==> config.mk <==
export PLATFORM = asap7
export DESIGN_NAME = seg_scan_arbiter_flat
export DESIGN_NICKNAME = d
export VERILOG_FILES = /design/src/rtl/seg_scan_arbiter_if.sv /design/src/rtl/seg_scan_arbiter.sv /design/src/flat_wrapper.sv
export SDC_FILE = /design/constraint.sdc
export NUM_CORES = 1
export LEC_CHECK = 0
export ABC_AREA = 1
export BUFFER_PORTS_ARGS = -buffer_cell BUFx2_ASAP7_75t_R
export CORE_AREA = 2 2 18.4 18.6
export CORNER = BC
export DETAILED_ROUTE_END_ITERATION = 8
export DIE_AREA = 0 0 20.4 20.6
export PLACE_DENSITY = 0.48
export SLEW_MARGIN = 30
export SYNTH_ARGS = -nofsm -noshare
export SYNTH_HDL_FRONTEND = slang
export SYNTH_SLANG_ARGS = --single-unit
==> constraint.sdc <==
# times in ps, capacitances in fF
create_clock -name clk -period 220 [get_ports clk]
set_input_delay 44 -clock clk [delete_from_list [all_inputs] [get_ports clk]]
set_output_delay 44 -clock clk [all_outputs]
set_load 5 [all_outputs]
==> src/rtl/seg_scan_arbiter_if.sv <==
// Signal bundle between the two display clients and the scan arbiter.
// Request handshake: msg_req is sampled every cycle; it is accepted only when msg_ack pulses one cycle later.
interface seg_scan_arbiter_if;
    logic        disp_en;
    logic [15:0] a_code;
    logic [3:0]  a_blink;
    logic        msg_req;
    logic [15:0] msg_code;
    logic        msg_ack;
    logic        msg_busy;
    logic        owner;
    logic [3:0]  DIGIT;
    logic [6:0]  DISPLAY;

    modport master (
        output disp_en, a_code, a_blink, msg_req, msg_code,
        input  msg_ack, msg_busy, owner, DIGIT, DISPLAY
    );

    modport slave (
        input  disp_en, a_code, a_blink, msg_req, msg_code,
        output msg_ack, msg_busy, owner, DIGIT, DISPLAY
    );
endinterface

==> src/rtl/seg_scan_arbiter.sv <==
// 4-digit 7-segment scan controller; a transient message (B) preempts the live value (A)
// for whole frames only, using clock-enable counters for scan and blink timing.
module seg_scan_arbiter #(
    parameter int SCAN_DIV    = 100000,
    parameter int BLINK_DIV   = 25000000,
    parameter int HOLD_FRAMES = 8
) (
    input  logic              clk,
    input  logic              rst,
    seg_scan_arbiter_if.slave bus,
    output logic [1:0]        state_o
);
    localparam int SW = $clog2(SCAN_DIV);
    localparam int BW = $clog2(BLINK_DIV);
    localparam int FW = $clog2(HOLD_FRAMES + 1);
    localparam logic [SW-1:0] SC_LAST = SW'(SCAN_DIV - 1);
    localparam logic [BW-1:0] BL_LAST = BW'(BLINK_DIV - 1);
    localparam logic [FW-1:0] FR_LAST = FW'(HOLD_FRAMES - 1);

    typedef enum logic [1:0] {S_IDLE = 2'd0, S_PEND = 2'd1, S_SHOW = 2'd2} state_t;

    logic [SW-1:0] sc_q;
    logic [1:0]    idx_q;
    logic [BW-1:0] bl_q;
    logic          phase_q;
    state_t        state_q, state_d;
    logic [FW-1:0] frames_q, frames_d;
    logic [15:0]   msg_q, msg_d;
    logic          ack_q, ack_d;
    logic [3:0]    digit_q, digit_d;
    logic [6:0]    display_q, display_d;
    logic          owner, busy;

    logic scan_tick, frame_bd, blink_tc;
    assign scan_tick = (sc_q == SC_LAST);
    assign frame_bd  = scan_tick && (idx_q == 2'd3);
    assign blink_tc  = (bl_q == BL_LAST);

    function automatic logic [6:0] glyph_seg(input logic [3:0] c);
        case (c)
            4'd0:    glyph_seg = 7'b100_0000;
            4'd1:    glyph_seg = 7'b111_1001;
            4'd2:    glyph_seg = 7'b010_0100;
            4'd3:    glyph_seg = 7'b011_0000;
            4'd4:    glyph_seg = 7'b001_1001;
            4'd5:    glyph_seg = 7'b001_0010;
            4'd6:    glyph_seg = 7'b000_0010;
            4'd7:    glyph_seg = 7'b111_1000;
            4'd8:    glyph_seg = 7'b000_0000;
            4'd9:    glyph_seg = 7'b001_0000;
            4'd10:   glyph_seg = 7'b101_1100;
            4'd11:   glyph_seg = 7'b110_0011;
            4'd12:   glyph_seg = 7'b000_1110;
            4'd13:   glyph_seg = 7'b001_0010;
            default: glyph_seg = 7'b111_1111;
        endcase
    endfunction

    // Scan and blink timebases keep running regardless of disp_en or ownership.
    always_ff @(posedge clk) begin
        if (rst) begin
            sc_q    <= '0;
            idx_q   <= 2'd0;
            bl_q    <= '0;
            phase_q <= 1'b1;
        end else begin
            sc_q <= scan_tick ? '0 : sc_q + 1'b1;
            if (scan_tick) idx_q <= idx_q + 2'd1;
            bl_q <= blink_tc ? '0 : bl_q + 1'b1;
            if (blink_tc) phase_q <= ~phase_q;
        end
    end

    always_ff @(posedge clk) begin
        if (rst) begin
            state_q  <= S_IDLE;
            frames_q <= '0;
            msg_q    <= '0;
            ack_q    <= 1'b0;
        end else begin
            state_q  <= state_d;
            frames_q <= frames_d;
            msg_q    <= msg_d;
            ack_q    <= ack_d;
        end
    end

    always_comb begin
        state_d  = state_q;
        frames_d = frames_q;
        msg_d    = msg_q;
        ack_d    = 1'b0;
        case (state_q)
            S_IDLE: if (bus.msg_req) begin
                state_d = S_PEND;
                msg_d   = bus.msg_code;
                ack_d   = 1'b1;
            end
            S_PEND: if (frame_bd) begin
                state_d  = S_SHOW;
                frames_d = '0;
            end
            S_SHOW: if (frame_bd) begin
                if (frames_q == FR_LAST) state_d = S_IDLE;
                else                     frames_d = frames_q + 1'b1;
            end
            default: state_d = S_IDLE;
        endcase
    end

    always_comb begin
        owner   = (state_q == S_SHOW);
        busy    = (state_q != S_IDLE);
        state_o = state_q;
    end

    // Blink masking applies to the live value only; a message is never blanked.
    always_comb begin
        logic [3:0] glyph;
        glyph     = owner ? msg_q[{idx_q, 2'b00} +: 4] : bus.a_code[{idx_q, 2'b00} +: 4];
        display_d = (!owner && !phase_q && bus.a_blink[idx_q]) ? 7'b111_1111 : glyph_seg(glyph);
        digit_d   = bus.disp_en ? ~(4'b0001 << idx_q) : 4'b1111;
    end

    always_ff @(posedge clk) begin
        if (rst) begin
            digit_q   <= 4'b1111;
            display_q <= 7'b111_1111;
        end else begin
            digit_q   <= digit_d;
            display_q <= display_d;
        end
    end

    assign bus.msg_ack  = ack_q;
    assign bus.msg_busy = busy;
    assign bus.owner    = owner;
    assign bus.DIGIT    = digit_q;
    assign bus.DISPLAY  = display_q;
endmodule

==> src/flat_wrapper.sv <==
// flat-port wrapper written by rule: the top's interface ports become plain ports
module seg_scan_arbiter_flat 
#(
    parameter int SCAN_DIV    = 100000,
    parameter int BLINK_DIV   = 25000000,
    parameter int HOLD_FRAMES = 8
)
  (clk, rst, state_o, bus_disp_en, bus_a_code, bus_a_blink, bus_msg_req, bus_msg_code, bus_msg_ack, bus_msg_busy, bus_owner, bus_DIGIT, bus_DISPLAY);
  seg_scan_arbiter_if bus_i ();
  input  logic clk;
  input  logic rst;
  output logic [1:0] state_o;
  input wire logic [$bits(bus_i.disp_en)-1:0] bus_disp_en;
  input wire logic [$bits(bus_i.a_code)-1:0] bus_a_code;
  input wire logic [$bits(bus_i.a_blink)-1:0] bus_a_blink;
  input wire logic [$bits(bus_i.msg_req)-1:0] bus_msg_req;
  input wire logic [$bits(bus_i.msg_code)-1:0] bus_msg_code;
  output wire logic [$bits(bus_i.msg_ack)-1:0] bus_msg_ack;
  output wire logic [$bits(bus_i.msg_busy)-1:0] bus_msg_busy;
  output wire logic [$bits(bus_i.owner)-1:0] bus_owner;
  output wire logic [$bits(bus_i.DIGIT)-1:0] bus_DIGIT;
  output wire logic [$bits(bus_i.DISPLAY)-1:0] bus_DISPLAY;
  assign bus_i.disp_en = bus_disp_en;
  assign bus_i.a_code = bus_a_code;
  assign bus_i.a_blink = bus_a_blink;
  assign bus_i.msg_req = bus_msg_req;
  assign bus_i.msg_code = bus_msg_code;
  assign bus_msg_ack = bus_i.msg_ack;
  assign bus_msg_busy = bus_i.msg_busy;
  assign bus_owner = bus_i.owner;
  assign bus_DIGIT = bus_i.DIGIT;
  assign bus_DISPLAY = bus_i.DISPLAY;
  seg_scan_arbiter #(.SCAN_DIV(SCAN_DIV), .BLINK_DIV(BLINK_DIV), .HOLD_FRAMES(HOLD_FRAMES)) u_core (.clk(clk), .rst(rst), .bus(bus_i), .state_o(state_o));
endmodule
==> asap7_excerpts/config.mk <==
# From asap7/config.mk (excerpt)
# The design's config.mk overrides what is set with ?=.
export DONT_USE_CELLS          = *x1p*_ASAP7* *xp*_ASAP7*
export DONT_USE_CELLS          += SDF* ICG*
export IO_PLACER_H             ?= M4
export IO_PLACER_V             ?= M5
export MIN_ROUTING_LAYER       ?= M2
export MIN_CLK_ROUTING_LAYER   ?= M4
export MAX_ROUTING_LAYER       ?= M7
==> asap7_excerpts/tech.lef <==
# From asap7/lef/asap7_tech_1x_201209.lef (excerpt)
LAYER M1
  TYPE ROUTING ;
  DIRECTION VERTICAL ;
  PITCH 0.036 ;
  WIDTH 0.018 ;
END M1
LAYER M2
  TYPE ROUTING ;
  DIRECTION HORIZONTAL ;
  WIDTH 0.018 ;
  PITCH 0.045 0.036 ;
END M2
LAYER M3
  TYPE ROUTING ;
  DIRECTION VERTICAL ;
  PITCH 0.036 ;
  WIDTH 0.018 ;
END M3
LAYER M4
  TYPE ROUTING ;
  DIRECTION HORIZONTAL ;
  PITCH 0.048 ;
  WIDTH 0.024 ;
END M4
LAYER M5
  TYPE ROUTING ;
  DIRECTION VERTICAL ;
  PITCH 0.048 ;
  WIDTH 0.024 ;
END M5
LAYER M6
  TYPE ROUTING ;
  DIRECTION HORIZONTAL ;
  PITCH 0.064 ;
  WIDTH 0.032 ;
END M6
LAYER M7
  TYPE ROUTING ;
  DIRECTION VERTICAL ;
  PITCH 0.064 ;
  WIDTH 0.032 ;
  TYPE ROUTING ;
  DIRECTION VERTICAL ;
END M7
# From asap7/lef/asap7sc7p5t_28_R_1x_220121a.lef (excerpt)
SITE asap7sc7p5t
  CLASS CORE ;
  SIZE 0.054 BY 0.270 ;
END asap7sc7p5t
==> asap7_excerpts/setRC.tcl <==
# From asap7/setRC.tcl (excerpt)
# Resistance in kohm and capacitance in fF, per um of wire. Final timing uses extracted values instead.
set_layer_rc -layer M2 -resistance 4.62311E-02 -capacitance 1.84542E-01
set_layer_rc -layer M3 -resistance 3.63251E-02 -capacitance 1.53955E-01
set_layer_rc -layer M4 -resistance 2.03083E-02 -capacitance 1.89434E-01
set_layer_rc -layer M5 -resistance 1.93005E-02 -capacitance 1.71593E-01
set_layer_rc -layer M6 -resistance 1.18619E-02 -capacitance 1.76146E-01
set_layer_rc -layer M7 -resistance 1.25311E-02 -capacitance 1.47030E-01
set_wire_rc -signal -resistance 3.23151E-02 -capacitance 1.73323E-01
set_wire_rc -clock -resistance 5.13971E-02 -capacitance 1.44549E-01
==> asap7_excerpts/cells.lib <==
/* Parts of the Liberty data used for synthesis and timing (excerpt, values as in the source).
   Cells: for some kinds of gate, the type with the most instances after synthesis of the first run.
   It also covers part of the worst setup path after synthesis of the first run. Some of that path's
   arcs have their delay table, with only the index points near the path's slews and loads. All
   files have the units and conditions of the first. Everything else is left out. */
/* asap7/lib/NLDM/asap7sc7p5t_AO_RVT_FF_nldm_211120.lib.gz */
library (asap7sc7p5t_AO_RVT_FF_nldm_211120) {
  delay_model : table_lookup;
  capacitive_load_unit (1,ff);
  leakage_power_unit : "1pW";
  time_unit : "1ps";
  voltage_unit : "1V";
  input_threshold_pct_fall : 50;
  input_threshold_pct_rise : 50;
  nom_temperature : 0;
  nom_voltage : 0.77;
  output_threshold_pct_fall : 50;
  output_threshold_pct_rise : 50;
  slew_lower_threshold_pct_fall : 10;
  slew_lower_threshold_pct_rise : 10;
  slew_upper_threshold_pct_fall : 90;
  slew_upper_threshold_pct_rise : 90;
  operating_conditions (PVT_0P77V_0C) {
    process : 1;
    temperature : 0;
    voltage : 0.77;
  }
  lu_table_template (delay_template_7x7_x1) {
    variable_1 : input_net_transition;
    variable_2 : total_output_net_capacitance;
  }
  cell (AOI21x1_ASAP7_75t_R) {
    area : 0.11664;
    leakage_power () {
      value : 80.7926;
    }
    pin (Y) {
      direction : output;
      function : "(!A1 * !B) + (!A2 * !B)";
      max_capacitance : 23.04;
      timing () {
        related_pin : "A2";
        timing_sense : negative_unate;
        timing_type : combinational;
        cell_fall (delay_template_7x7_x1) {
          index_1 ("10, 20, 40");
          index_2 ("0.72, 1.44, 2.88");
          values ( \
            "6.92913, 8.51255, 11.4528", \
            "8.257, 10.0469, 13.3079", \
            "10.0276, 12.2812, 16.0728" \
          );
        }
      }
    }
    pin (A1) {
      direction : input;
      capacitance : 1.23979;
    }
    pin (A2) {
      direction : input;
      capacitance : 1.08977;
    }
    pin (B) {
      direction : input;
      capacitance : 1.24162;
    }
  }
}
/* asap7/lib/NLDM/asap7sc7p5t_INVBUF_RVT_FF_nldm_220122.lib.gz */
library (asap7sc7p5t_INVBUF_RVT_FF_nldm_211120) {
  lu_table_template (delay_template_7x7_x1) {
    variable_1 : input_net_transition;
    variable_2 : total_output_net_capacitance;
  }
  cell (BUFx6f_ASAP7_75t_R) {
    area : 0.1458;
    pin (Y) {
      direction : output;
      function : "A";
      max_capacitance : 184.32;
      timing () {
        related_pin : "A";
        timing_sense : positive_unate;
        timing_type : combinational;
        cell_rise (delay_template_7x7_x1) {
          index_1 ("10, 20, 40, 80");
          index_2 ("2.88, 5.76, 11.52");
          values ( \
            "12.7552, 14.4453, 17.3573", \
            "15.2904, 17.0001, 19.9247", \
            "18.7636, 20.5212, 23.5191", \
            "23.2679, 25.1298, 28.2278" \
          );
        }
      }
    }
    pin (A) {
      direction : input;
      capacitance : 1.33316;
    }
  }
  cell (INVx1_ASAP7_75t_R) {
    area : 0.04374;
    leakage_power () {
      value : 32.6162;
    }
    pin (Y) {
      direction : output;
      function : "!A";
      max_capacitance : 46.08;
    }
    pin (A) {
      direction : input;
      capacitance : 0.683716;
    }
  }
}
/* asap7/lib/NLDM/asap7sc7p5t_OA_RVT_FF_nldm_211120.lib.gz */
library (asap7sc7p5t_OA_RVT_FF_nldm_211120) {
  lu_table_template (delay_template_7x7_x1) {
    variable_1 : input_net_transition;
    variable_2 : total_output_net_capacitance;
  }
  cell (OAI21x1_ASAP7_75t_R) {
    area : 0.11664;
    pin (Y) {
      direction : output;
      function : "(!A1 * !A2) + (!B)";
      max_capacitance : 46.08;
      timing () {
        related_pin : "A2";
        timing_sense : negative_unate;
        timing_type : combinational;
        cell_fall (delay_template_7x7_x1) {
          index_1 ("5, 10, 20");
          index_2 ("1.44, 2.88, 5.76");
          values ( \
            "7.62529, 10.5357, 16.291", \
            "8.62288, 11.5487, 17.3292", \
            "10.1542, 13.3661, 19.3591" \
          );
        }
      }
    }
    pin (A1) {
      direction : input;
      capacitance : 1.23921;
    }
    pin (A2) {
      direction : input;
      capacitance : 1.07892;
    }
    pin (B) {
      direction : input;
      capacitance : 1.37889;
    }
  }
}
/* asap7/lib/NLDM/asap7sc7p5t_SIMPLE_RVT_FF_nldm_211120.lib.gz */
library (asap7sc7p5t_SIMPLE_RVT_FF_nldm_250407) {
  lu_table_template (delay_template_7x7) {
    variable_1 : input_net_transition;
    variable_2 : total_output_net_capacitance;
  }
  cell (AND2x4_ASAP7_75t_R) {
    area : 0.1458;
    pin (Y) {
      direction : output;
      function : "(A * B)";
      max_capacitance : 184.32;
      timing () {
        related_pin : "B";
        timing_sense : positive_unate;
        timing_type : combinational;
        cell_rise (delay_template_7x7) {
          index_1 ("10, 20");
          index_2 ("2.88, 5.76");
          values ( \
            "15.5063, 17.9984", \
            "18.0845, 20.5913" \
          );
        }
      }
    }
    pin (A) {
      direction : input;
      capacitance : 1.12829;
    }
    pin (B) {
      direction : input;
      capacitance : 1.0873;
    }
  }
  cell (NAND2x1_ASAP7_75t_R) {
    area : 0.08748;
    cell_leakage_power : 73.0228;
    leakage_power () {
      value : 73.0228;
    }
    pin (Y) {
      direction : output;
      function : "(!A) + (!B)";
      max_capacitance : 46.08;
      timing () {
        related_pin : "A";
        timing_sense : negative_unate;
        timing_type : combinational;
        cell_rise (delay_template_7x7) {
          index_1 ("5, 10");
          index_2 ("0.72, 1.44");
          values ( \
            "7.75494, 9.7572", \
            "9.39398, 11.4082" \
          );
        }
      }
    }
    pin (A) {
      direction : input;
      capacitance : 1.07898;
    }
    pin (B) {
      direction : input;
      capacitance : 1.08055;
    }
  }
  cell (NOR2x1_ASAP7_75t_R) {
    area : 0.08748;
    cell_leakage_power : 45.8729;
    leakage_power () {
      value : 45.8729;
    }
    pin (Y) {
      direction : output;
      function : "(!A * !B)";
      max_capacitance : 46.08;
      timing () {
        related_pin : "A";
        timing_sense : negative_unate;
        timing_type : combinational;
        cell_rise (delay_template_7x7) {
          index_1 ("5, 10, 20, 40");
          index_2 ("1.44, 2.88");
          values ( \
            "8.7756, 12.5136", \
            "10.0696, 13.8263", \
            "12.0373, 16.2116", \
            "14.7139, 19.708" \
          );
        }
      }
    }
    pin (A) {
      direction : input;
      capacitance : 1.08944;
    }
    pin (B) {
      direction : input;
      capacitance : 1.10419;
    }
  }
}
/* asap7/lib/NLDM/asap7sc7p5t_SEQ_RVT_FF_nldm_220123.lib */
library (asap7sc7p5t_SEQ_RVT_FF_nldm_220123) {
  lu_table_template (delay_template_7x7) {
    variable_1 : input_net_transition;
    variable_2 : total_output_net_capacitance;
  }
  cell (DFFHQNx1_ASAP7_75t_R) {
    area : 0.2916;
    leakage_power () {
      value : 150.698;
    }
    pin (QN) {
      direction : output;
      function : "IQN";
      max_capacitance : 46.08;
      timing () {
        related_pin : "CLK";
        timing_sense : non_unate;
        timing_type : rising_edge;
        cell_rise (delay_template_7x7) {
          index_1 ("5, 10, 20");
          index_2 ("2.88, 5.76, 11.52, 23.04");
          values ( \
            "42.5329, 51.6495, 67.6078, 98.0141", \
            "44.0722, 53.2093, 69.1807, 99.5755", \
            "46.6707, 55.7888, 71.7458, 102.15" \
          );
        }
      }
    }
    pin (CLK) {
      direction : input;
      capacitance : 0.52201;
    }
    pin (D) {
      direction : input;
      capacitance : 0.62135;
    }
    ff (IQN,IQNN) {
      clocked_on : "CLK";
      next_state : "!D";
    }
  }
}
-- The excerpt's cells in the synthesized netlist of the first run
- instances and area (cell type ; number ; area (um^2)):
    DFFHQNx1 ; 79 ; 23.036
    NOR2x1 ; 78 ; 6.823
    INVx1 ; 75 ; 3.280
    NAND2x1 ; 51 ; 4.461
    AOI21x1 ; 39 ; 4.549
    OAI21x1 ; 33 ; 3.849
    BUFx6f ; 4 ; 0.583
    AND2x4 ; 2 ; 0.292
    other types (25) ; 175 ; 19.318
    total ; 536 ; 66.193

-- Cell delays on the worst setup path before layout of the first run
Ideal clock, no wire load.
- kind: register -> register
- clock arrival at the launching flip-flop: 0.0 ps
- arcs (cell type ; arc ; edges ; input transition (ps) ; fanout ; load capacitance (fF) ; cell delay (ps) ; output arrival (ps)):
    DFFHQNx1 ; CLK -> QN ; rise -> rise ; 0.0 ; 4 ; 6.08 ; 51.0 ; 51.0
    BUFx6f ; A -> Y ; rise -> rise ; 43.8 ; 10 ; 10.47 ; 23.4 ; 74.4
    AND2x4 ; B -> Y ; rise -> rise ; 14.8 ; 4 ; 3.65 ; 17.4 ; 91.8
    NAND2x1 ; B -> Y ; rise -> fall ; 9.6 ; 1 ; 1.05 ; 6.9 ; 98.7
    NAND2x1 ; A -> Y ; fall -> rise ; 8.6 ; 1 ; 1.08 ; 9.9 ; 108.7
    OAI21x1 ; A2 -> Y ; rise -> fall ; 12.0 ; 1 ; 2.04 ; 10.2 ; 118.8
    NAND2x2 ; A -> Y ; fall -> rise ; 20.9 ; 2 ; 2.46 ; 14.2 ; 133.0
    BUFx6f ; A -> Y ; rise -> rise ; 15.6 ; 10 ; 11.22 ; 18.6 ; 151.6
    NOR2x2 ; B -> Y ; rise -> fall ; 14.8 ; 3 ; 2.86 ; 10.3 ; 161.9
    NOR2x1 ; A -> Y ; fall -> rise ; 16.4 ; 2 ; 2.17 ; 13.4 ; 175.3
    AOI21x1 ; A2 -> Y ; rise -> fall ; 18.7 ; 1 ; 2.22 ; 11.6 ; 186.9
    NAND2x2 ; B -> Y ; fall -> rise ; 20.8 ; 1 ; 0.62 ; 8.7 ; 195.6
- arrival: 195.6 ps
- required time: 204.6 ps
- slack: 9.0 ps

==> summary.md, run 1 <==
| Metric | Value |
|---|---|
| Hold Buf Count CTS | 0 |
| CP dominant cell by count | OAI21x1 |
| Crit path time final | 210 ps |
| Final nets | 650 |
| Fin. max-slew vios | 0 |
| Placed cell count | 715 |
| MaxCap Viol Count | 0 |
| DRT Wirelength | 1270 microns |
| Sequential fraction of the synthesis area | 0.348 |
| Worst Skew | 2.97 ps |
| Syn Nets | 576 |
| CP endpoint kind | register |
| Worst Min Path Start | bus_msg_code[7] |
| CP required | 263 ps |
| Power density cells | 16700 nW/um^2 |
| Final RePlAce weighted congestion | 0.531 |
| Mean Syn Cell Area | 0.123 sq um |
| CP peak stage delay | 42 ps |
| M2 Wirelength | 566 microns |
| Comb pwr share | 0.205 |
| CP bufs+invs | 3 |
| Initial Util | 0.251 |
| Die height | 20.6 microns |
| Hold endpoint | u_core.msg_q[7] |
| Die outline width | 20.4 microns |
| WS Path Type | reg -> reg |
| RSZ-0062 raised after global routing | no |
| Period utilization | 0.956 |
| Finished Core Util | 0.289 |
| Grt ovf | 0 |
| Type of the worst min-delay path | in -> reg |
| Reg2Reg Depth | 11 |
| Signal arrival time at the worst endpoint | 253 ps |
| Sequential power share | 0.471 |
| Yosys Warn Count | 1 |
| Root Driver | BUFx4 |
| Post-route ant nets | 0 |
| CTS Sinks | 79 |
| Ant diodes | 0 |
| Multi-input logic area | 37.8 sq um |
| Maximum vdd drop | 6020 uV |
| Dpl hpwl | 1020 microns |
| First-pass GRT wire length | 2090 microns |
| Via count | 4337 |
| Slew @ Worst Pin | 64.3 ps |
| Drt drc | 0 |
| Final Hold Fails | 0 |
| Die ar. | 420 sq um |
| Cell depth of the worst setup path | 11 |
| Clock share of power | 0.324 |
| Cts bufs inserted | 9 |
| P_leak | 45.9 nW |
| Post-CTS sizing | 0 |
| 1st-iter DRT viols | 73 |
| Slowest stage cell, crit path | DFFHQNx1 |
| Net Sw Frac | 0.294 |
| CP Max Fanout | 13 |
| Worst r2r dst | u_core.bus.DISPLAY[3] |
| Critical Path Start Type | register |
| Hold path cells | 2 |
| GRT Util Overall | 0.0380 |
| CTS tree | built |
| Yosys reg bits | 79 |
| Fillcell total | 1189 |
| Syn Inst Count | 536 |
| Routed length per instance | 1.73 microns |
| Via density | 5.90 |
| Post-route insts no fill | 735 |
| Reg clk slew, reported paths | 20 ps |
| Psw | 0.374 mW |
| Worst r2r src | u_core.idx_q[0] |
| FF+latch area | 23.0 sq um |
| Core area | 264 sq um |
| Internal | 0.897 mW |
| R2R Setup Slk | 10 ps |
| FMAX | 4750 MHz |
| # port buffers | 55 |
| Status | completed |
| I/O pin count | 56 |
| Post-synth cell types | 33 |
| Area Growth Syn to Fin | 15.2% |
| WL M3 | 579 microns |
| CP delay by family, top | simple AND/OR/NAND/NOR gates |
| Headroom to the max-slew limit | 0.799 |
| WHS | 7.39 ps |
| H-tree Lvls | 3 |
| Drt first pass iters | 3 |
| Via count of the first global-routing pass | 4265 |
| Row cnt | 60 |
| Worst skew pair latency | 49 ps |
| # setup viols final | 0 |
| Deepest clock path buffer count | 2 |
| M4 Wirelength | 70 microns |
| Largest net degree at the start of global routing | 21 |
| CP Cell Sequence | BUFx6f -> INVx3 -> NOR2x2 -> NAND2x1 -> NAND2x1 -> OAI21x1 -> NAND2x2 -> BUFx6f -> OAI21x1 -> OAI21x1 -> NAND2x2 |
| Setup TNS | 0 ps |
| Layout cell share with drive strength beyond 1 | 0.289 |
| Synth Cell Area | 66.2 sq um |
cell type report:
type,count,area share
inverter,83,0.0511
tap,120,0.0459
sequential,79,0.302
multi-input combinational,362,0.496
timing repair buffer,75,0.0786
clock inverter,3,0.00325
clock buffer,13,0.0228
cell families after synthesis:
kind of cell,Yosys count,synth area share
XOR/XNOR,11,0.0267
AO/OA/AOI/OAI,119,0.198
buffers and inverters,95,0.0802
AND/OR/NAND/NOR,232,0.347
flip-flops,79,0.348
through the flow:
stage,power (mW),setup slack (ps),instance area [sq um]
final,1.27,9.61,76.3
after global routing,1.31,1.11,76.3
after CTS,1.28,8.35,75.9
after detailed placement,0.877,4.43,73.9
after global placement,0.876,6.32,73.9
after floorplan,0.823,9.01,66.2
worst register-to-register path, stage by stage, from the launching register on:
cell      delay (ps)
DFFHQNx1          42
BUFx6f            21
INVx3             19
NOR2x2            15
NAND2x1           11
NAND2x1            8
OAI21x1           13
NAND2x2           17
BUFx6f            19
OAI21x1           13
OAI21x1           15
NAND2x2           11
flip-flops by register name (all words and copies together) (netlist names):
signal              flops
u_core.bl_q            25
u_core.msg_q           16
u_core.state_o          2
u_core.bus.msg_ack      1
u_core.idx_q            2
u_core.phase_q          1
u_core.sc_q            17
u_core.frames_q         4
u_core.bus.DIGIT        4
u_core.bus.DISPLAY      7
worst max-delay path by stage:
| stage | start | endpoint | slack, ps |
|---|---|---|---|
| floorplan | u_core.idx_q[0] | u_core.bus.DISPLAY[3] | 9 |
| global placement | u_core.state_o[1] | u_core.bus.DISPLAY[5] | 6 |
| detailed placement | u_core.idx_q[0] | u_core.bus.DISPLAY[0] | 4 |
| CTS | u_core.idx_q[0] | u_core.bus.DISPLAY[0] | 8 |
| global route | u_core.idx_q[0] | u_core.bus.DISPLAY[0] | 1 |
| finish | u_core.idx_q[0] | u_core.bus.DISPLAY[3] | 10 |
metal layers:
layer | global-route usage | share of wire
M7 | 0 | 0
M2 | 0.0880 | 0.45
M6 | 0 | 0
M5 | 0.0129 | 0.041
M4 | 0.0155 | 0.055
M3 | 0.0699 | 0.46
timing repair:
| item | 4_1_cts | 5_1_grt |
|---|---|---|
| endpoints found under the setup margin | 1 | 2 |
| setup buffers | 1 | 3 |
| gates cloned | 0 | 0 |
| pin swaps | 1 | 1 |
cell usage after synthesis (all sizes together):
| library cell | n | area (sq um) |
|---|---|---|
| OA211 | 1 | 0.117 |
| NAND2 | 57 | 5.34 |
| AO22 | 2 | 0.262 |
| DFFHQN | 79 | 23.0 |
| XNOR2 | 2 | 0.321 |
| AOI21 | 39 | 4.55 |
| OAI21 | 33 | 3.85 |
| XOR2 | 9 | 1.44 |
| INV | 83 | 3.89 |
| AO21 | 16 | 1.40 |
| OR4 | 11 | 1.12 |
| OR2 | 1 | 0.0875 |
| AOI211 | 1 | 0.175 |
| OA21 | 27 | 2.76 |
| NAND3 | 14 | 2.25 |
| OR3 | 2 | 0.175 |
| BUF | 12 | 1.41 |
| NOR3 | 6 | 0.962 |
| NOR2 | 87 | 8.14 |
| AND2 | 24 | 2.22 |
| AND4 | 5 | 0.510 |
| AND3 | 25 | 2.19 |
power groups by stage:
| stage | logic (mW) | clock network, mW | registers (mW) |
|---|---|---|---|
| 2_1_floorplan | 0.204 | 0 | 0.619 |
| 3_3_place_gp | 0.256 | 0 | 0.620 |
| 3_5_place_dp | 0.257 | 0 | 0.620 |
| 4_1_cts | 0.260 | 0.421 | 0.599 |
| 5_1_grt | 0.275 | 0.438 | 0.599 |
| 6_report | 0.261 | 0.412 | 0.598 |
layout by cell type, fill, tap and decap left out, types with 5 or more instances in the layout:
| cell | instances |
|---|---|
| NOR2x2 | 9 |
| NAND2x2 | 6 |
| AOI21x1 | 39 |
| XOR2x2 | 9 |
| AND4x1 | 5 |
| NAND3x1 | 14 |
| BUFx3 | 16 |
| NOR3x1 | 6 |
| AO21x1 | 16 |
| AND2x2 | 22 |
| AND3x1 | 25 |
| NAND2x1 | 51 |
| OA21x2 | 27 |
| NOR2x1 | 78 |
| BUFx4 | 9 |
| OR4x1 | 11 |
| BUFx2 | 55 |
| DFFHQNx1 | 79 |
| INVx1 | 75 |
| OAI21x1 | 33 |
No activity file was read; power rests on OpenSTA's default activity.
==> run 2, diff against run 1 <==
--- a/config.mk
+++ b/config.mk
@@ -11,7 +11,6 @@
 export CORNER = BC
 export DETAILED_ROUTE_END_ITERATION = 8
 export DIE_AREA = 0 0 20.4 20.6
-export PLACE_DENSITY = 0.48
 export SLEW_MARGIN = 30
 export SYNTH_ARGS = -nofsm -noshare
 export SYNTH_HDL_FRONTEND = slang
==> run 2 against run 1 <==
Total power decreased by 3.0%. Critical path depth decreased by 3. Maximum frequency decreased by 0.35%. Utilization decreased by 0.18 points. Clock-buffer cell count unchanged. First-iteration DRC count decreased by 27%. Clock skew increased by 0.72 ps. Cell area decreased by 0.61%. Highest routed layer unchanged.
==> summary.md, run 2 (synthesis results as in run 1) <==
| Metric | Value |
|---|---|
| Status | completed |
| Routed length per instance | 1.68 microns (-2.7%) |
| Type of the worst min-delay path | in -> reg |
| # port buffers | 55 (unchanged) |
| Final Hold Fails | 0 (unchanged) |
| Initial Util | 0.251 (unchanged) |
| Grt ovf | 0 (unchanged) |
| First-pass GRT wire length | 1970 microns (-5.5%) |
| MaxCap Viol Count | 0 (unchanged) |
| CTS tree | built |
| Dpl cell area | 73.9 sq um (about the same) |
| M2 Wirelength | 549 microns (-3.0%) |
| Die height | 20.6 microns (unchanged) |
| Placed cell count | 715 (unchanged) |
| CP required | 264 ps (about the same) |
| Fin. max-slew vios | 0 (unchanged) |
| P_leak | 45.7 nW (-0.38%) |
| Final RePlAce weighted congestion | 0.524 (-1.3%) |
| Most frequent cells in the layout | 79 x DFFHQNx1, 78 x NOR2x1, 75 x INVx1 |
| Root Driver | BUFx4 |
| Crit path time final | 211 ps (+0.730 ps) |
| Finished Core Util | 0.287 (-0.00177) |
| CP Max Fanout | 18 (+5) |
| Slew @ Worst Pin | 55.2 ps (-9.08 ps) |
| 1st-iter DRT viols | 53 (-27%) |
| Final nets | 647 (-0.46%) |
| Commonest non-fill, non-tap cell in the layout | DFFHQNx1 |
| Layout cell share with drive strength beyond 1 | 0.284 (-0.00582) |
| Largest reg by FF count | u_core.bl_q |
| Deepest clock path buffer count | 2 (unchanged) |
| Cell area after layout | 75.8 sq um (-0.61%) |
| Via count of the first global-routing pass | 3995 (-6.3%) |
| H-tree Lvls | 3 (unchanged) |
| GRT Util Overall | 0.0362 (-0.00180) |
| Critical Path Start Type | register |
| Die ar. | 420 sq um (unchanged) |
| Period utilization | 0.960 (+0.00332) |
| Dpl hpwl | 994 microns (-2.5%) |
| Row cnt | 60 (unchanged) |
| FMAX | 4740 MHz (-0.35%) |
| Worst skew pair latency | 48 ps (about the same) |
| Largest registers | u_core.bl_q (25), u_core.sc_q (17), u_core.msg_q (16) |
| Reg clk slew, reported paths | 19 ps (about the same) |
| Cts bufs inserted | 9 (unchanged) |
| Headroom to the max-slew limit | 0.827 (+0.0284) |
| WL M3 | 535 microns (-7.6%) |
| M4 Wirelength | 93 microns (+33%) |
| # setup viols final | 0 (unchanged) |
| RSZ-0062 raised after global routing | no |
| CP endpoint kind | register |
| Signal arrival time at the worst endpoint | 256 ps (+2 ps) |
| Post-route insts no fill | 730 (-0.68%) |
| Core area | 264 sq um (unchanged) |
| Via density | 5.93 (+0.45%) |
| Largest net degree at the start of global routing | 26 (+24%) |
| Maximum vdd drop | 5650 uV (-6.0%) |
| Via count | 4327 (-0.23%) |
| WS Path Type | reg -> reg |
| CTS Sinks | 79 (unchanged) |
| Power density cells | 16300 nW/um^2 (-2.4%) |
| Die outline width | 20.4 microns (unchanged) |
| Drt first pass iters | 3 (unchanged) |
| Ant diodes | 0 (unchanged) |
| DRT Wirelength | 1230 microns (-3.4%) |
| Worst Skew | 3.69 ps (+0.717 ps) |
| Fillcell total | 1204 (+1.3%) |
| Post-CTS sizing | 0 (unchanged) |
| Setup TNS | 0 ps (unchanged) |
| I/O pin count | 56 (unchanged) |
| Area Growth Syn to Fin | 14.5% |
| Drt drc | 0 (unchanged) |
| Post-route ant nets | 0 (unchanged) |
| Max reg flops | 25 (unchanged) |
run 2: area by class of cell:
| type | instances | area, sq um | share of cell area |
|---|---|---|---|
| Timing Repair Buffer | 72 | 5.73 | 0.0756 |
| Clock buffer | 13 | 1.66 | 0.0219 |
| Tap cell | 120 | 3.50 | 0.0462 |
| Inverter | 83 | 3.89 | 0.0514 |
| Clock inverter | 1 | 0.117 | 0.00154 |
| Multi-Input combinational cell | 362 | 37.8 | 0.499 |
| Sequential cell | 79 | 23.0 | 0.304 |
run 2: timing repair:
action | CTS | global route
hold buffers | 0 | 0
endpoints found under the hold margin | 0 | 0
setup buffers | 1 | 0
setup endpoints to repair | 1 | 0
run 2: final timing paths:
check        cells after the start          startpoint                 end  slack (ps)
max                              8      u_core.bl_q[0]     u_core.bl_q[17]           9
min                              2    bus_msg_code[13]    u_core.msg_q[13]           9
max reg2reg                      8      u_core.bl_q[0]     u_core.bl_q[17]           9
min reg2reg                      1  u_core.frames_q[3]  u_core.frames_q[3]          38
run 2: layer usage:
layer	track usage	part of all wire
M2	0.0875	0.45
M3	0.0629	0.44
M4	0.0168	0.076
M5	0.0113	0.038
M6	0	0
M7	0	0
run 2: metrics by stage:
stage | total power [mW] | setup WS, ps | hold slack, ps
CTS | 1.25 | 9.14 | 6.77
detailed placement | 0.874 | 8.76 | 38.5
finish | 1.23 | 8.88 | 8.90
global route | 1.27 | 1.62 | 4.90
floorplan | 0.823 | 9.01 | 37.3
global placement | 0.875 | 10.4 | 38.5
run 2: critical path: stages, from the launching register on:
cell and delay, ps:
DFFHQNx1 49, NOR2x2 16, AND3x1 28, AND3x1 26
NAND2x1 14, OAI21x1 16, BUFx6f 22, NOR2x1 11
AND2x2 16
run 2: report_power, final:
part | internal, mW | switching [mW]
sequential | 0.580 | 0.0183
combinational | 0.104 | 0.149
clock | 0.190 | 0.192
total | 0.874 | 0.359
==> run 3, diff against run 2 <==
--- a/config.mk
+++ b/config.mk
@@ -11,6 +11,7 @@
 export CORNER = BC
 export DETAILED_ROUTE_END_ITERATION = 8
 export DIE_AREA = 0 0 20.4 20.6
+export RECOVER_POWER = 25
 export SLEW_MARGIN = 30
 export SYNTH_ARGS = -nofsm -noshare
 export SYNTH_HDL_FRONTEND = slang
==> run 3 against run 2 <==
Sequential share of layout area about the same. Utilization is essentially flat. Register-to-register slack about the same. Largest power group unchanged.
==> summary.md, run 3 (synthesis results as in run 1) <==
| Metric | Value |
|---|---|
| MaxCap Viol Count | 0 (unchanged) |
| Period utilization | 0.960 (unchanged) |
| 1st-iter DRT viols | 53 (unchanged) |
| Root Driver | BUFx4 |
| CP endpoint kind | register |
| Headroom to the max-slew limit | 0.827 (unchanged) |
| Die height | 20.6 microns (unchanged) |
| Hold Buf Count CTS | 0 (unchanged) |
| Drt drc | 0 (unchanged) |
| Power density cells | 16300 nW/um^2 (about the same) |
| Largest registers | u_core.bl_q (25), u_core.sc_q (17), u_core.msg_q (16) |
| WL M3 | 535 microns (unchanged) |
| Core area | 264 sq um (unchanged) |
| Via count | 4329 (+0.046%) |
| Largest net degree at the start of global routing | 26 (unchanged) |
| Crit path time final | 211 ps (unchanged) |
| Max reg flops | 25 (unchanged) |
| FMAX | 4740 MHz (unchanged) |
| Drt first pass iters | 3 (unchanged) |
| I/O pin count | 56 (unchanged) |
| Total power | 1.23 mW (about the same) |
| Die ar. | 420 sq um (unchanged) |
| Status | completed |
| # setup viols final | 0 (unchanged) |
| Setup TNS | 0 ps (unchanged) |
| Post-CTS sizing | 0 (unchanged) |
| WHS | 8.90 ps (-0.00143 ps) |
| Final nets | 647 (unchanged) |
| M4 Wirelength | 93 microns (unchanged) |
| Dpl hpwl | 994 microns (unchanged) |
| Ant diodes | 0 (unchanged) |
| Maximum vdd drop | 5650 uV (about the same) |
| Slowest stage cell, crit path | DFFHQNx1 |
| Die outline width | 20.4 microns (unchanged) |
| Routed length per instance | 1.68 microns (unchanged) |
| Worst Min Path Start | bus_msg_code[13] |
| Fin. max-slew vios | 0 (unchanged) |
| DRT Wirelength | 1230 microns (unchanged) |
| Worst r2r src | u_core.bl_q[0] |
| Deepest clock path buffer count | 2 (unchanged) |
| Via count of the first global-routing pass | 3995 (unchanged) |
| Worst Skew | 3.69 ps (+0.0000100 ps) |
| GRT Util Overall | 0.0362 (unchanged) |
| Largest reg by FF count | u_core.bl_q |
| M2 Wirelength | 549 microns (unchanged) |
| Slew @ Worst Pin | 55.2 ps (unchanged) |
| CP Max Fanout | 18 (unchanged) |
| Initial Util | 0.251 (unchanged) |
| Cts bufs inserted | 9 (unchanged) |
| RSZ-0062 raised after global routing | no |
| CTS tree | built |
| Type of the worst min-delay path | in -> reg |
| CP peak stage delay | 49 ps (about the same) |
| Layout cell share with drive strength beyond 1 | 0.284 (unchanged) |
| Via density | 5.93 (about the same) |
| Commonest non-fill, non-tap cell in the layout | DFFHQNx1 |
| Grt ovf | 0 (unchanged) |
| Final RePlAce weighted congestion | 0.524 (unchanged) |
| Most frequent cells in the layout | 79 x DFFHQNx1, 78 x NOR2x1, 75 x INVx1 |
| First-pass GRT wire length | 1970 microns (unchanged) |
| Worst skew pair latency | 48 ps (about the same) |
| Post-route ant nets | 0 (unchanged) |
| Critical Path Start Type | register |
| CP Cell Sequence | NOR2x2 -> AND3x1 -> AND3x1 -> NAND2x1 -> OAI21x1 -> BUFx6f -> NOR2x1 -> AND2x2 |
| H-tree Lvls | 3 (unchanged) |
| P_leak | 45.7 nW (-0.11%) |
| Crit path from | u_core.bl_q[0] |
| Reg clk slew, reported paths | 19 ps (about the same) |
| WS Path Type | reg -> reg |
| Final Hold Fails | 0 (unchanged) |
| Setup bufs post-CTS | 1 (unchanged) |
| # port buffers | 55 (unchanged) |
| CP required | 264 ps (about the same) |
| Row cnt | 60 (unchanged) |
| Area Growth Syn to Fin | 14.4% (about the same) |
| CP dominant cell by count | AND3x1 |
| CTS Sinks | 79 (unchanged) |
| Signal arrival time at the worst endpoint | 256 ps (about the same) |
run 3: final timing paths:
| kind | to | depth (start not counted) | slack [ps] |
|---|---|---|---|
| min reg2reg | u_core.frames_q[3] | 1 | 38 |
| max | u_core.bl_q[17] | 8 | 9 |
| max reg2reg | u_core.bl_q[17] | 8 | 9 |
| min | u_core.msg_q[13] | 2 | 9 |
run 3: where the power goes:
part           total [mW]  internal (mW)  switching, mW
combinational       0.252          0.103          0.149
clock               0.382          0.190          0.192
sequential          0.599          0.580         0.0183
run 3: through the flow:
step / utilization / setup WS, ps / area, sq um / cells
floorplan: - / 9.01 / 66.2 / 536
global placement: 0.280 / 10.4 / 73.9 / 715
detailed placement: 0.280 / 8.76 / 73.9 / 715
CTS: 0.287 / 9.14 / 75.8 / 730
global route: 0.287 / 1.66 / 75.8 / 730
finish: 0.287 / 8.88 / 75.8 / 730
run 3: cell type report:
class,instances,area [sq um]
clock buffers,13,1.66
clock inverters,1,0.117
fillers,1204,188
inverters,83,3.89
multi-input cells,362,37.8
flip-flops and latches,79,23.0
well taps,120,3.50
repair buffers,72,5.70
run 3: worst max-delay path: cells and delay by family (launching register included):
| kind | cells | cell delay (ps) |
|---|---|---|
| buffers and inverters | 1 | 22 |
| AOI/OAI and AO/OA | 1 | 16 |
| DFF | 1 | 49 |
| and+or+nand+nor | 6 | 110 |
run 3: per-layer routing:
layer | up-vias | track usage | part of all wire
M6 | 0 | 0 | 0
M2 | 2278 | 0.0875 | 0.45
M5 | 0 | 0.0113 | 0.038
M1 | 1858 | - | -
M7 | - | 0 | 0
M4 | 52 | 0.0168 | 0.076
M3 | 141 | 0.0629 | 0.44
